## config.mk

```make
export PLATFORM = asap7
export DESIGN_NAME = risc6_fetch
export DESIGN_NICKNAME = d
export VERILOG_FILES = /design/src/rtl/risc6_pkg.sv /design/src/rtl/risc6_fetch_fifo.sv /design/src/rtl/risc6_fetch.sv
export SDC_FILE = /design/constraint.sdc
export NUM_CORES = 1
export LEC_CHECK = 0
export ABC_AREA = 1
export BUFFER_PORTS_ARGS = -buffer_cell BUFx2_ASAP7_75t_R
export CORE_MARGIN = 1.2
export CORE_UTILIZATION = 30
export CORNER = WC
export DETAILED_ROUTE_END_ITERATION = 6
export PLACE_DENSITY = 0.59
export SYNTH_ARGS = -nofsm -noshare
export SYNTH_HDL_FRONTEND = slang
export SYNTH_HIERARCHICAL = 1
export SYNTH_MINIMUM_KEEP_SIZE = 0
export SYNTH_SLANG_ARGS = --single-unit
```

## constraint.sdc

```tcl
# times in ps, capacitances in fF
create_clock -name clk -period 520 [get_ports clk]
set_input_delay 104 -clock clk [delete_from_list [all_inputs] [get_ports clk]]
set_output_delay 104 -clock clk [all_outputs]
set_load 2 [all_outputs]
```

## src/rtl/risc6_pkg.sv

```systemverilog
// Shared definitions for the risc6 front end: opcode encodings, opcode field
// position, default fetch geometry and the fetch FSM state type.
package risc6_pkg;

    localparam int DEF_ADDR_W = 8;
    localparam int DEF_DEPTH  = 4;

    localparam int OPC_HI = 31;
    localparam int OPC_LO = 26;

    localparam logic [5:0] OPC_JMP = 6'b000110;
    localparam logic [5:0] OPC_HLT = 6'b111111;

    typedef enum logic [1:0] {
        ST_IDLE   = 2'd0,
        ST_WAIT   = 2'd1,
        ST_HALTED = 2'd2
    } fetch_state_e;

    function automatic logic [5:0] opcode_of(input logic [31:0] word);
        return word[OPC_HI:OPC_LO];
    endfunction

endpackage

```

## src/rtl/risc6_fetch_fifo.sv

```systemverilog
// Prefetch FIFO: power-of-two depth ring buffer with synchronous flush.
// The head word is presented combinationally and reads as zero when empty.
module risc6_fetch_fifo #(
    parameter int DEPTH = 4,
    parameter int WIDTH = 32
) (
    input  logic                     clk,
    input  logic                     rst_n,
    input  logic                     push,
    input  logic [WIDTH-1:0]         din,
    input  logic                     pop,
    input  logic                     flush,
    output logic [WIDTH-1:0]         dout,
    output logic [$clog2(DEPTH):0]   count,
    output logic                     full,
    output logic                     empty
);

    localparam int PTR_W = $clog2(DEPTH);
    localparam int CNT_W = PTR_W + 1;

    logic [WIDTH-1:0] mem [DEPTH];
    logic [PTR_W-1:0] wr_ptr;
    logic [PTR_W-1:0] rd_ptr;
    logic             do_push;
    logic             do_pop;

    assign empty   = (count == '0);
    assign full    = (count == CNT_W'(DEPTH));
    assign do_push = push && !full;
    assign do_pop  = pop && !empty;
    assign dout    = empty ? '0 : mem[rd_ptr];

    // Pointers wrap naturally because DEPTH is a power of two.
    always_ff @(posedge clk or negedge rst_n) begin
        if (!rst_n) begin
            wr_ptr <= '0;
            rd_ptr <= '0;
            count  <= '0;
        end else if (flush) begin
            wr_ptr <= '0;
            rd_ptr <= '0;
            count  <= '0;
        end else begin
            if (do_push) wr_ptr <= wr_ptr + PTR_W'(1);
            if (do_pop)  rd_ptr <= rd_ptr + PTR_W'(1);
            case ({do_push, do_pop})
                2'b10:   count <= count + CNT_W'(1);
                2'b01:   count <= count - CNT_W'(1);
                default: count <= count;
            endcase
        end
    end

    always_ff @(posedge clk) begin
        if (do_push && !flush) mem[wr_ptr] <= din;
    end

endmodule

```

## src/rtl/risc6_fetch.sv

```systemverilog
// risc6 instruction fetch unit: one outstanding memory request feeding a prefetch
// FIFO, with HLT stop and flush restart. Define RISC6_FETCH_PREDECODE_EN to follow JMP words.
module risc6_fetch
    import risc6_pkg::*;
#(
    parameter int DEPTH  = DEF_DEPTH,
    parameter int ADDR_W = DEF_ADDR_W
) (
    input  logic                   clk,
    input  logic                   rst_n,
    output logic                   mem_req,
    output logic [ADDR_W-1:0]      mem_addr,
    input  logic                   mem_ack,
    input  logic [31:0]            mem_rdata,
    output logic [31:0]            instr,
    output logic                   instr_valid,
    input  logic                   instr_ready,
    input  logic                   flush,
    input  logic [ADDR_W-1:0]      flush_addr,
    output logic                   halted,
    output logic [1:0]             dbg_state,
    output logic [$clog2(DEPTH):0] dbg_count
);

    fetch_state_e                state;
    logic [ADDR_W-1:0]           fetch_pc;
    logic [ADDR_W-1:0]           next_pc;
    logic                        discard;
    logic                        push;
    logic                        pop;
    logic                        fifo_full;
    logic                        fifo_empty;
    logic [$clog2(DEPTH):0]      fifo_count;
    logic [5:0]                  ack_opc;

    assign ack_opc     = opcode_of(mem_rdata);
    assign push        = (state == ST_WAIT) && mem_ack && !discard && !flush;
    assign pop         = instr_valid && instr_ready;
    assign instr_valid = !fifo_empty;
    assign dbg_state   = state;
    assign dbg_count   = fifo_count;

    always_comb begin
        next_pc = fetch_pc + ADDR_W'(1);
`ifdef RISC6_FETCH_PREDECODE_EN
        if (ack_opc == OPC_JMP) next_pc = mem_rdata[ADDR_W-1:0];
`endif
    end

    // discard marks the in-flight response as stale after a flush taken in WAIT.
    always_ff @(posedge clk or negedge rst_n) begin
        if (!rst_n) begin
            state    <= ST_IDLE;
            mem_req  <= 1'b0;
            mem_addr <= '0;
            fetch_pc <= '0;
            discard  <= 1'b0;
            halted   <= 1'b0;
        end else begin
            case (state)
                ST_IDLE: begin
                    if (flush) begin
                        fetch_pc <= flush_addr;
                    end else if (!fifo_full) begin
                        state    <= ST_WAIT;
                        mem_req  <= 1'b1;
                        mem_addr <= fetch_pc;
                    end
                end
                ST_WAIT: begin
                    if (mem_ack) begin
                        mem_req <= 1'b0;
                        discard <= 1'b0;
                        if (flush || discard) begin
                            state <= ST_IDLE;
                            if (flush) fetch_pc <= flush_addr;
                        end else begin
                            fetch_pc <= next_pc;
                            if (ack_opc == OPC_HLT) begin
                                state  <= ST_HALTED;
                                halted <= 1'b1;
                            end else begin
                                state <= ST_IDLE;
                            end
                        end
                    end else if (flush) begin
                        discard  <= 1'b1;
                        fetch_pc <= flush_addr;
                    end
                end
                ST_HALTED: begin
                    if (flush) begin
                        state    <= ST_IDLE;
                        halted   <= 1'b0;
                        fetch_pc <= flush_addr;
                    end
                end
                default: state <= ST_IDLE;
            endcase
        end
    end

    risc6_fetch_fifo #(
        .DEPTH (DEPTH),
        .WIDTH (32)
    ) u_fifo (
        .clk   (clk),
        .rst_n (rst_n),
        .push  (push),
        .din   (mem_rdata),
        .pop   (pop),
        .flush (flush),
        .dout  (instr),
        .count (fifo_count),
        .full  (fifo_full),
        .empty (fifo_empty)
    );

endmodule

```

==> impl_metrics.tcl, run 1 <==
set metrics [dict create \
    p_sw_share_pct 31.67 \
    pwr-share-clk_pct 25.3 \
    htree_levels 4 \
    rsz0062_at_grt "true" \
    place_congestion 0.5311 \
    comb_power_share_pct 34.3 \
    die_h_um 21.35 \
    async_flop_share_pct 17.95 \
    yosys.area.top_type "DFFHQNx1" \
    fillerInstances 1689 \
    routedWlPerCell_um 2.227 \
    fin_skew_ps 9.263 \
    die_x_um 21.35 \
    status "finished with violations" \
    drive_above_1_share_pct 27.34 \
    dr_total_vias 7146 \
    setup_violations 32 \
    vias_per_cell 6.697 \
    clock-sinks 156 \
    cts_buffer_depth 2 \
    grt_pass1_vias 6808 \
    ys_ff_latch 156 \
    fin_crit_sh_pct 104.9 \
    core_um2 352.1 \
    drc 0 \
    total_leakage_power_nw 1555 \
    maxSlewViolCount 0 \
    finalNonFillerCells 1067 \
    io_pins 93 \
    r2r_end "u_fifo/mem[0][4]" \
    synth_common_cells "216 x AO21x1, 128 x DFFHQNx1, 122 x NOR2x1" \
    synth.cell_area_um2 107.8 \
    clk_latency_ps 130 \
    cts_made_buffers 17 \
    hold_violations 0 \
    grt_max_degree 35 \
    drt_iter0_drc 91 \
    ant_nets 0 \
    grt_pass1_wl_um 3687 \
    crit_fanout 11 \
    startpoint "u_fifo/rd_ptr[0]" \
    dp_slack_ps 14.83 \
    max_slew_margin_pct 39.14 \
    crit_path_end_kind "output pin" \
    grt_use_total_pct 6.486 \
    netlist_top_cells_area "DFFHQNx1 35%, AO21x1 18%, NOR2x1 9.9%" \
    synth_top_area_share_pct 34.64 \
    dp_hpwl_um 1445 \
    cellPowerDensity_mw_per_mm2 8228 \
    power_switching_mw 0.3285 \
    initial_core_util_pct 30.60 \
    die-area_um2 455.9 \
    p_int_mw 0.7072 \
    synth_cell_types 31 \
    first_pass_iters 3 \
    synth.avg_cell_area_um2 0.1357 \
    ff2ff_setup_slack_ps 21 \
    crit_required_ps 416 \
    r2r.worst_path.cells 9 \
    fmax_mhz 1834 \
    sequentialPowerShare_pct 40.4 \
    r2r-start "dbg_state[1]" \
    root_buffer "BUFx4" \
    tightest_slew_ps 194.8 \
    routed_wl_um 2376 \
    clk_pin_slew_ps 27 \
    ir_drop_mv 1.896 \
    cp-start-kind "register" \
    worstSetupPathType "reg2out" \
    yosys_warnings 33 \
    synth_cells 794 \
    syn2layout_area_growth_pct 16.98 \
    cts_tree "built" \
    hp-class "in2async" \
    ys_seq_area_share_pct 44.49 \
    synth.most_common_cell "AO21x1" \
    cp-endpoint "instr[4]" \
    rows 69 \
    placed_cells 1018 \
    portBuffers 92 \
    grt-ovfl-total 0 \
    final.setup.worst_slack_ps -25.23 \
    ys.flop_type "DFFHQNx1" \
    nets 961 \
    period_needed_ps 545.2 \
    violations "setup timing" \
    arrival_ps 441 \
    antenna_cells 0 \
    drv_cap 0 \
]
## metrics by stage
step	total power [mW]	cell area (um2)	utilization (%)	TNS, ps	hold slack, ps
5_1_grt	1.076	126.1	35.80	-1324	1.076
3_3_place_gp	0.7605	115.9	32.92	0	85.27
4_1_cts	1.045	125.6	35.68	-887.2	5.645
2_1_floorplan	0.6900	109.0	-	0	75.75
3_5_place_dp	0.7618	115.9	32.92	0	85.94
6_report	1.037	126.1	35.80	-590.1	8.208
## registers in the layout (all words and copies together) (netlist names)
| signal | cells |
|---|---|
| u_fifo/mem | 128 |
| fetch_pc | 8 |
| mem_addr | 8 |
| u_fifo/count | 3 |
| dbg_state | 2 |
| u_fifo/rd_ptr | 2 |
| u_fifo/wr_ptr | 2 |
| discard | 1 |
| halted | 1 |
| mem_req | 1 |
## power by group through the flow
stage | clock [mW] | sequential (mW) | combinational [mW]
floorplan | 0 | 0.425 | 0.265
global placement | 0 | 0.429 | 0.331
detailed placement | 0 | 0.429 | 0.333
CTS | 0.268 | 0.419 | 0.358
global route | 0.277 | 0.423 | 0.376
finish | 0.263 | 0.419 | 0.355
## worst min-delay path by stage
stage,slack (ps),from,depth (start not counted),endpoint
after global routing,1,mem_rdata[11],2,u_fifo/mem[3][11]
after CTS,6,mem_rdata[18],2,u_fifo/mem[2][18]
after floorplan,76,rst_n,0,dbg_state[0]
after detailed placement,86,halted,1,halted
final,8,rst_n,1,mem_addr[2]
after global placement,85,halted,1,halted
## area by class of cell
type	instances	area, um2	share of cell area, %
clock inverters	13	2.435	1.932
multi-input cells	545	52.17	41.38
clock buffers	19	3.878	3.077
tie cells	28	1.225	0.9715
well taps	138	4.024	3.192
repair inverters	1	0.08748	0.06940
inverters	35	1.808	1.434
repair buffers	132	12.50	9.912
flip-flops and latches	156	47.94	38.03
## cells by family after synthesis
kind of cell	synth area share (%)
buffers and inverters	7.198
xor gates and xnor gates	0.4465
AOI/OAI and AO/OA	29.25
DFF	44.49
other	0.08118
and+or+nand+nor	18.54
## timing repair
item	4_1_cts	5_1_grt
hold buffers	4	0
resized for setup	75	12
setup endpoints to repair	32	59
endpoints found under the hold margin	4	0
pin swaps	2	6
gates cloned	6	1
setup buffers	6	0
## per-layer routing
| layer | global-route usage, % | routed length [um] | vias to the layer above |
|---|---|---|---|
| M5 | 2.309 | 80 | 0 |
| M2 | 15.14 | 1044 | 3917 |
| M7 | 0 | 0 | - |
| M4 | 2.035 | 145 | 67 |
| M6 | 0 | 0 | 0 |
| M3 | 12.28 | 1105 | 288 |
| M1 | - | - | 2874 |
## placed cells by master, fill, tap and decap left out, types with 5 or more instances in the layout
| cell | count |
|---|---|
| BUFx12f | 9 |
| BUFx3 | 39 |
| AND2x2 | 11 |
| AND3x1 | 7 |
| BUFx2 | 74 |
| INVx1 | 29 |
| AOI21x1 | 44 |
| INVx5 | 6 |
| DFFASRHQNx1 | 28 |
| NAND2x1 | 45 |
| AO21x2 | 20 |
| BUFx6f | 5 |
| AO21x1 | 216 |
| TIEHIx1 | 28 |
| NAND2x2 | 8 |
| NAND3x1 | 8 |
| OAI21x1 | 12 |
| BUFx10 | 16 |
| OA21x2 | 34 |
| DFFHQNx1 | 128 |
| NOR2x1 | 121 |
## critical path, stage by stage, from the launching register on
cell and delay [ps]:
DFFASRHQNx1 88, BUFx6f 40, INVx8 21, BUFx12f 32, AO21x1 32, AO21x1 37
AOI21x1 23, BUFx3 37
(Power assumes the default switching activity.)
==> run 2, diff against run 1 <==
--- a/config.mk
+++ b/config.mk
@@ -8,10 +8,10 @@
 export ABC_AREA = 1
 export BUFFER_PORTS_ARGS = -buffer_cell BUFx2_ASAP7_75t_R
 export CORE_MARGIN = 1.2
-export CORE_UTILIZATION = 30
+export CORE_UTILIZATION = 40
 export CORNER = WC
 export DETAILED_ROUTE_END_ITERATION = 6
-export PLACE_DENSITY = 0.59
+export PLACE_DENSITY = 0.71
 export SYNTH_ARGS = -nofsm -noshare
 export SYNTH_HDL_FRONTEND = slang
 export SYNTH_HIERARCHICAL = 1
==> run 2 against run 1 <==
Against the previous run:
- the run still ends with setup timing unresolved
- register-to-register slack better by 2 ps
- count of clock-buffer cells in the layout is 4 higher
- sequential cell count stayed put
- die area is 22% lower
- wire length is 8.8% lower
- design area is 0.80% lower
- first-iteration DRC count is 71% higher
- clock skew is 0.81 ps higher
- via count is 0.38% higher
- global-route usage is 0.98 points higher
==> impl_metrics.tcl, run 2 (same netlist as run 1, synthesis figures left out) <==
set metrics [dict create \
    cts_made_buffers 17 \
    ant_nets 0 \
    htree_levels 4 \
    root_buffer "BUFx4" \
    final.setup.worst_slack_ps -18.48 \
    hp-class "in2async" \
    worstPathBufferInverterCount 3 \
    worstSetupPathType "reg2out" \
    cts_tree "built" \
    cts_buffer_depth 2 \
    tightest_slew_ps 195.1 \
    grt_pass1_wl_um 3467 \
    grt_use_total_pct 7.461 \
    largest_register_ff_count 128 \
    routed_wl_um 2168 \
    total_leakage_power_nw 1565 \
    reg_top3 "u_fifo/mem x128, fetch_pc x8, mem_addr x8" \
    fin_crit_sh_pct 103.6 \
    vias_per_cell 6.838 \
    ir_drop_mv 3.937 \
    rsz0062_at_grt "true" \
    fin_util_pct 47.18 \
    grt_max_degree 38 \
    drt_iter0_drc 156 \
    crit_fanout 28 \
    violations "setup timing" \
    rows 60 \
    final_cell_mix "216 x AO21x1, 128 x DFFHQNx1, 121 x NOR2x1, 75 x BUFx2, 45 x NAND2x1" \
    cp_top_family "buffers and inverters" \
    nets 961 \
    arrival_ps 434 \
    setup_tns_ps -398.3 \
    crit_required_ps 416 \
    io_pins 93 \
    cp_common_cell "AO21x1" \
    maxSlewViolCount 0 \
    clock-sinks 156 \
    cpPeakStageDelay_ps 92 \
    antenna_cells 0 \
    period_needed_ps 538.5 \
    max_slew_margin_pct 39.02 \
    routedWlPerCell_um 2.067 \
    core_um2 265.1 \
    fmax_mhz 1857 \
    first_pass_iters 4 \
    drc 0 \
    status "finished with violations" \
    fillerInstances 1334 \
    die_h_um 18.81 \
    mostFrequentLayoutCell "AO21x1" \
    setup_violations 32 \
    cp-start-kind "register" \
    die-area_um2 353.9 \
    place_congestion 0.5180 \
    power_mw 1.044 \
    grt_pass1_vias 6751 \
    fin_skew_ps 10.07 \
    clk_latency_ps 126 \
    drv_cap 0 \
    initial_core_util_pct 40.65 \
    grt-ovfl-total 0 \
    cellPowerDensity_mw_per_mm2 8350 \
    die_x_um 18.81 \
    syn2layout_area_growth_pct 16.05 \
    crit_chain "BUFx6f > BUFx12f > AO21x1 > AO21x1 > AOI21x1 > BUFx3" \
    critPathSlowestCell "DFFASRHQNx1" \
    top_register "u_fifo/mem" \
    clk_pin_slew_ps 28 \
    portBuffers 92 \
    dr_total_vias 7173 \
    dp_hpwl_um 1341 \
    hold_violations 0 \
    crit_path_end_kind "output pin" \
    drive_above_1_share_pct 27.23 \
]
run 2: worst register-to-register path, delay by kind of cell, from the launching register on:
kind / cells / stage delay (ps)
and+or+nand+nor: 4 / 161
DFF: 1 / 112
buffers and inverters: 4 / 138
AOI/OAI and AO/OA: 2 / 77
run 2: final timing paths:
path / end / depth (start not counted) / slack, ps / from
max reg2reg: u_fifo/mem[3][8] / 10 / 23 / dbg_state[1]
max in group asynchronous: halted / 1 / 454 / rst_n
min reg2reg: halted / 1 / 86 / halted
min in group clk: u_fifo/mem[2][17] / 2 / 17 / mem_rdata[17]
min: fetch_pc[6] / 1 / 13 / rst_n
max: instr[3] / 6 / -18 / u_fifo/rd_ptr[0]
run 2: layer usage:
| metal | track usage (%) | routed length (um) | share of wire (%) |
|---|---|---|---|
| M7 | 0 | 0 | 0 |
| M5 | 2.207 | 71 | 3.3 |
| M2 | 17.89 | 956 | 44 |
| M6 | 0 | 0 | 0 |
| M4 | 2.578 | 154 | 7.1 |
| M3 | 13.92 | 985 | 45 |
run 2: layout make-up:
type                            instances  area [um2]  area share, %
Sequential cell                       156       47.94          38.33
Clock buffer                           23       4.753          3.801
Timing Repair inverter                  1     0.08748        0.06995
Tie cell                               28       1.225         0.9794
Multi-Input combinational cell        545       52.04          41.61
Timing Repair Buffer                  132       12.64          10.11
Clock inverter                          9       1.064         0.8511
Tap cell                              120       3.499          2.798
Inverter                               35       1.808          1.446
run 2: per-stage QoR:
stage / std cells / worst slack [ps] / hold slack (ps) / cell area, um2
detailed placement: 1000 / 22.61 / 86.52 / 115.8
finish: 1049 / -18.48 / 13.23 / 125.1
CTS: 1046 / -17.71 / 1.221 / 124.8
global route: 1049 / -34.33 / 9.514 / 125.1
floorplan: 820 / 1.801 / 75.75 / 109.0
global placement: 1000 / 32.44 / 84.64 / 115.8
run 2: timing repair:
| action | in CTS | in global routing |
|---|---|---|
| hold buffers | 0 | 4 |
| pin swaps | 1 | 1 |
| setup buffers | 7 | 0 |
| resized for setup | 78 | 5 |
| gates cloned | 7 | 0 |
| endpoints found under the hold margin | 0 | 4 |
| setup endpoints to repair | 32 | 61 |
run 2: report_power, final:
group	total, mW	switching [mW]	internal, mW
registers	0.420	0.0417	0.378
logic	0.354	0.160	0.193
clock network	0.271	0.114	0.157
total	1.04	0.315	0.727
==> run 3, diff against run 2 <==
--- a/config.mk
+++ b/config.mk
@@ -11,6 +11,7 @@
 export CORE_UTILIZATION = 40
 export CORNER = WC
 export DETAILED_ROUTE_END_ITERATION = 6
+export GPL_TIMING_DRIVEN = 0
 export PLACE_DENSITY = 0.71
 export SYNTH_ARGS = -nofsm -noshare
 export SYNTH_HDL_FRONTEND = slang
==> run 3 against run 2 <==
Against the previous run:
- wire length grew 7.4%
- critical path depth grew 1
- clock power shrank 5%
- the flow still finishes with violations (setup timing)
- utilization grew 1.8 points
- via count grew 2.9%
==> impl_metrics.tcl, run 3 (same netlist as run 1, synthesis figures left out) <==
set metrics [dict create \
    status "finished with violations" \
    violations "setup timing" \
    period_needed_ps 563.3 \
    cts_buffer_depth 2 \
    crit_chain "INVx2 > BUFx6f > BUFx12f > AO21x1 > AO21x1 > AOI21x1 > BUFx3" \
    dp_hpwl_um 1592 \
    cp_common_cell "AO21x1" \
    startpoint "u_fifo/rd_ptr[0]" \
    placed_cell_area_um2 119.2 \
    first_pass_iters 4 \
    power_mw 1.044 \
    grt_pass1_vias 7041 \
    worstPathBufferInverterCount 4 \
    finalNonFillerCells 1092 \
    syn2layout_area_growth_pct 20.56 \
    hp-class "in2reg" \
    arrival_ps 459 \
    maxSlewViolCount 0 \
    root_buffer "BUFx4" \
    max_slew_margin_pct 38.70 \
    largest_register_ff_count 128 \
    io_pins 93 \
    hold_violations 0 \
    clock-sinks 156 \
    setup_violations 32 \
    placed_cells 1032 \
    fin_crit_sh_pct 108.3 \
    die-area_um2 353.9 \
    cp-start-kind "register" \
    critPathSlowestCell "DFFASRHQNx1" \
    final_cell_area_um2 129.9 \
    portBuffers 92 \
    cts_made_buffers 17 \
    htree_levels 4 \
    grt_pass1_wl_um 3633 \
    grt-ovfl-total 0 \
    setup_tns_ps -1200 \
    vias_per_cell 6.761 \
    cpPeakStageDelay_ps 111 \
    ir_drop_mv 4.386 \
    ff2ff_setup_slack_ps 19 \
    drc 0 \
    fmax_mhz 1775 \
    routed_wl_um 2328 \
    drive_above_1_share_pct 30.56 \
    worstSetupPathType "reg2out" \
    core_um2 265.1 \
    clk_pin_slew_ps 27 \
    r2r-start "dbg_state[1]" \
    place_congestion 0.5295 \
    cts_tree "built" \
    drv_cap 0 \
    crit_path_end_kind "output pin" \
    worstHoldStart "flush_addr[2]" \
    tightest_slew_ps 196.2 \
    grt_use_total_pct 7.941 \
    die_h_um 18.81 \
    crit_required_ps 416 \
    crit_fanout 10 \
    final.setup.worst_slack_ps -43.30 \
    initial_core_util_pct 40.65 \
    holdWs_ps 5.371 \
    clk_latency_ps 125 \
    fillerInstances 1371 \
    total_leakage_power_nw 1696 \
    routedWlPerCell_um 2.132 \
    ant_nets 0 \
    final_cell_mix "216 x AO21x1, 128 x DFFHQNx1, 121 x NOR2x1, 92 x BUFx2, 53 x BUFx3" \
    dp_slack_ps -42.90 \
    fin_skew_ps 8.593 \
    die_x_um 18.81 \
    top_register "u_fifo/mem" \
    mostFrequentLayoutCell "AO21x1" \
    nets 1004 \
    dr_total_vias 7383 \
    rows 60 \
    antenna_cells 0 \
    fin_util_pct 49.02 \
    cellPowerDensity_mw_per_mm2 8037 \
    grt_max_degree 29 \
    rsz0062_at_grt "true" \
    reg_top3 "u_fifo/mem x128, fetch_pc x8, mem_addr x8" \
    drt_iter0_drc 130 \
    cp_top_family "buffers and inverters" \
]
[run 3: changes by cell type in the layout (fill, tap and decap cells not counted), sizes merged]
| cell | previous run | this run |
|---|---|---|
| CKINVDC | 1 | 6 |
| INV | 44 | 42 |
| BUF | 155 | 195 |
[run 3: layout make-up]
| type | count | area [um2] | share of cell area [%] |
|---|---|---|---|
| Sequential cell | 156 | 47.94 | 36.90 |
| Tie cell | 28 | 1.225 | 0.9427 |
| Tap cell | 120 | 3.499 | 2.693 |
| Buffer | 56 | 7.465 | 5.746 |
| Inverter | 35 | 1.735 | 1.335 |
| Multi-Input combinational cell | 545 | 52.04 | 40.05 |
| Timing Repair Buffer | 120 | 9.477 | 7.294 |
| Clock inverter | 13 | 2.770 | 2.132 |
| Clock buffer | 19 | 3.776 | 2.907 |
[run 3: layer usage]
metal  global-route usage [%]  routed length [um]
M2                      18.14                 929
M3                      15.44                1100
M4                      2.600                 218
M5                      2.653                  79
M6                          0                   0
M7                          0                   0
[run 3: what timing repair did]
action / CTS / global route
cloned: 2 / 1
endpoints found under the hold margin: 0 / 3
setup endpoints to repair: 161 / 33
setup buffers: 17 / 6
hold buffers: 0 / 3
pin swaps: 5 / 4
gates resized for setup: 78 / 9
[run 3: worst paths after layout]
check,to,cells after the start
worst max-delay path,instr[12],7
worst min-delay path,fetch_pc[2],3
worst max register to register,u_fifo/mem[1][4],11
worst min register to register,halted,1
max in group asynchronous,mem_addr[0],1
min in group asynchronous,u_fifo/count[1],1
[run 3: power breakdown]
part           leakage, nW  switching, mW  internal (mW)  total (mW)
clock                  104          0.125          0.134       0.258
sequential             487         0.0411          0.377       0.419
combinational         1110          0.166          0.200       0.367
total                 1700          0.331          0.711        1.04
[run 3: worst min-delay path: stages]
cell     delay [ps]
BUFx2            24
AOI22x1          15
OAI21x1          13
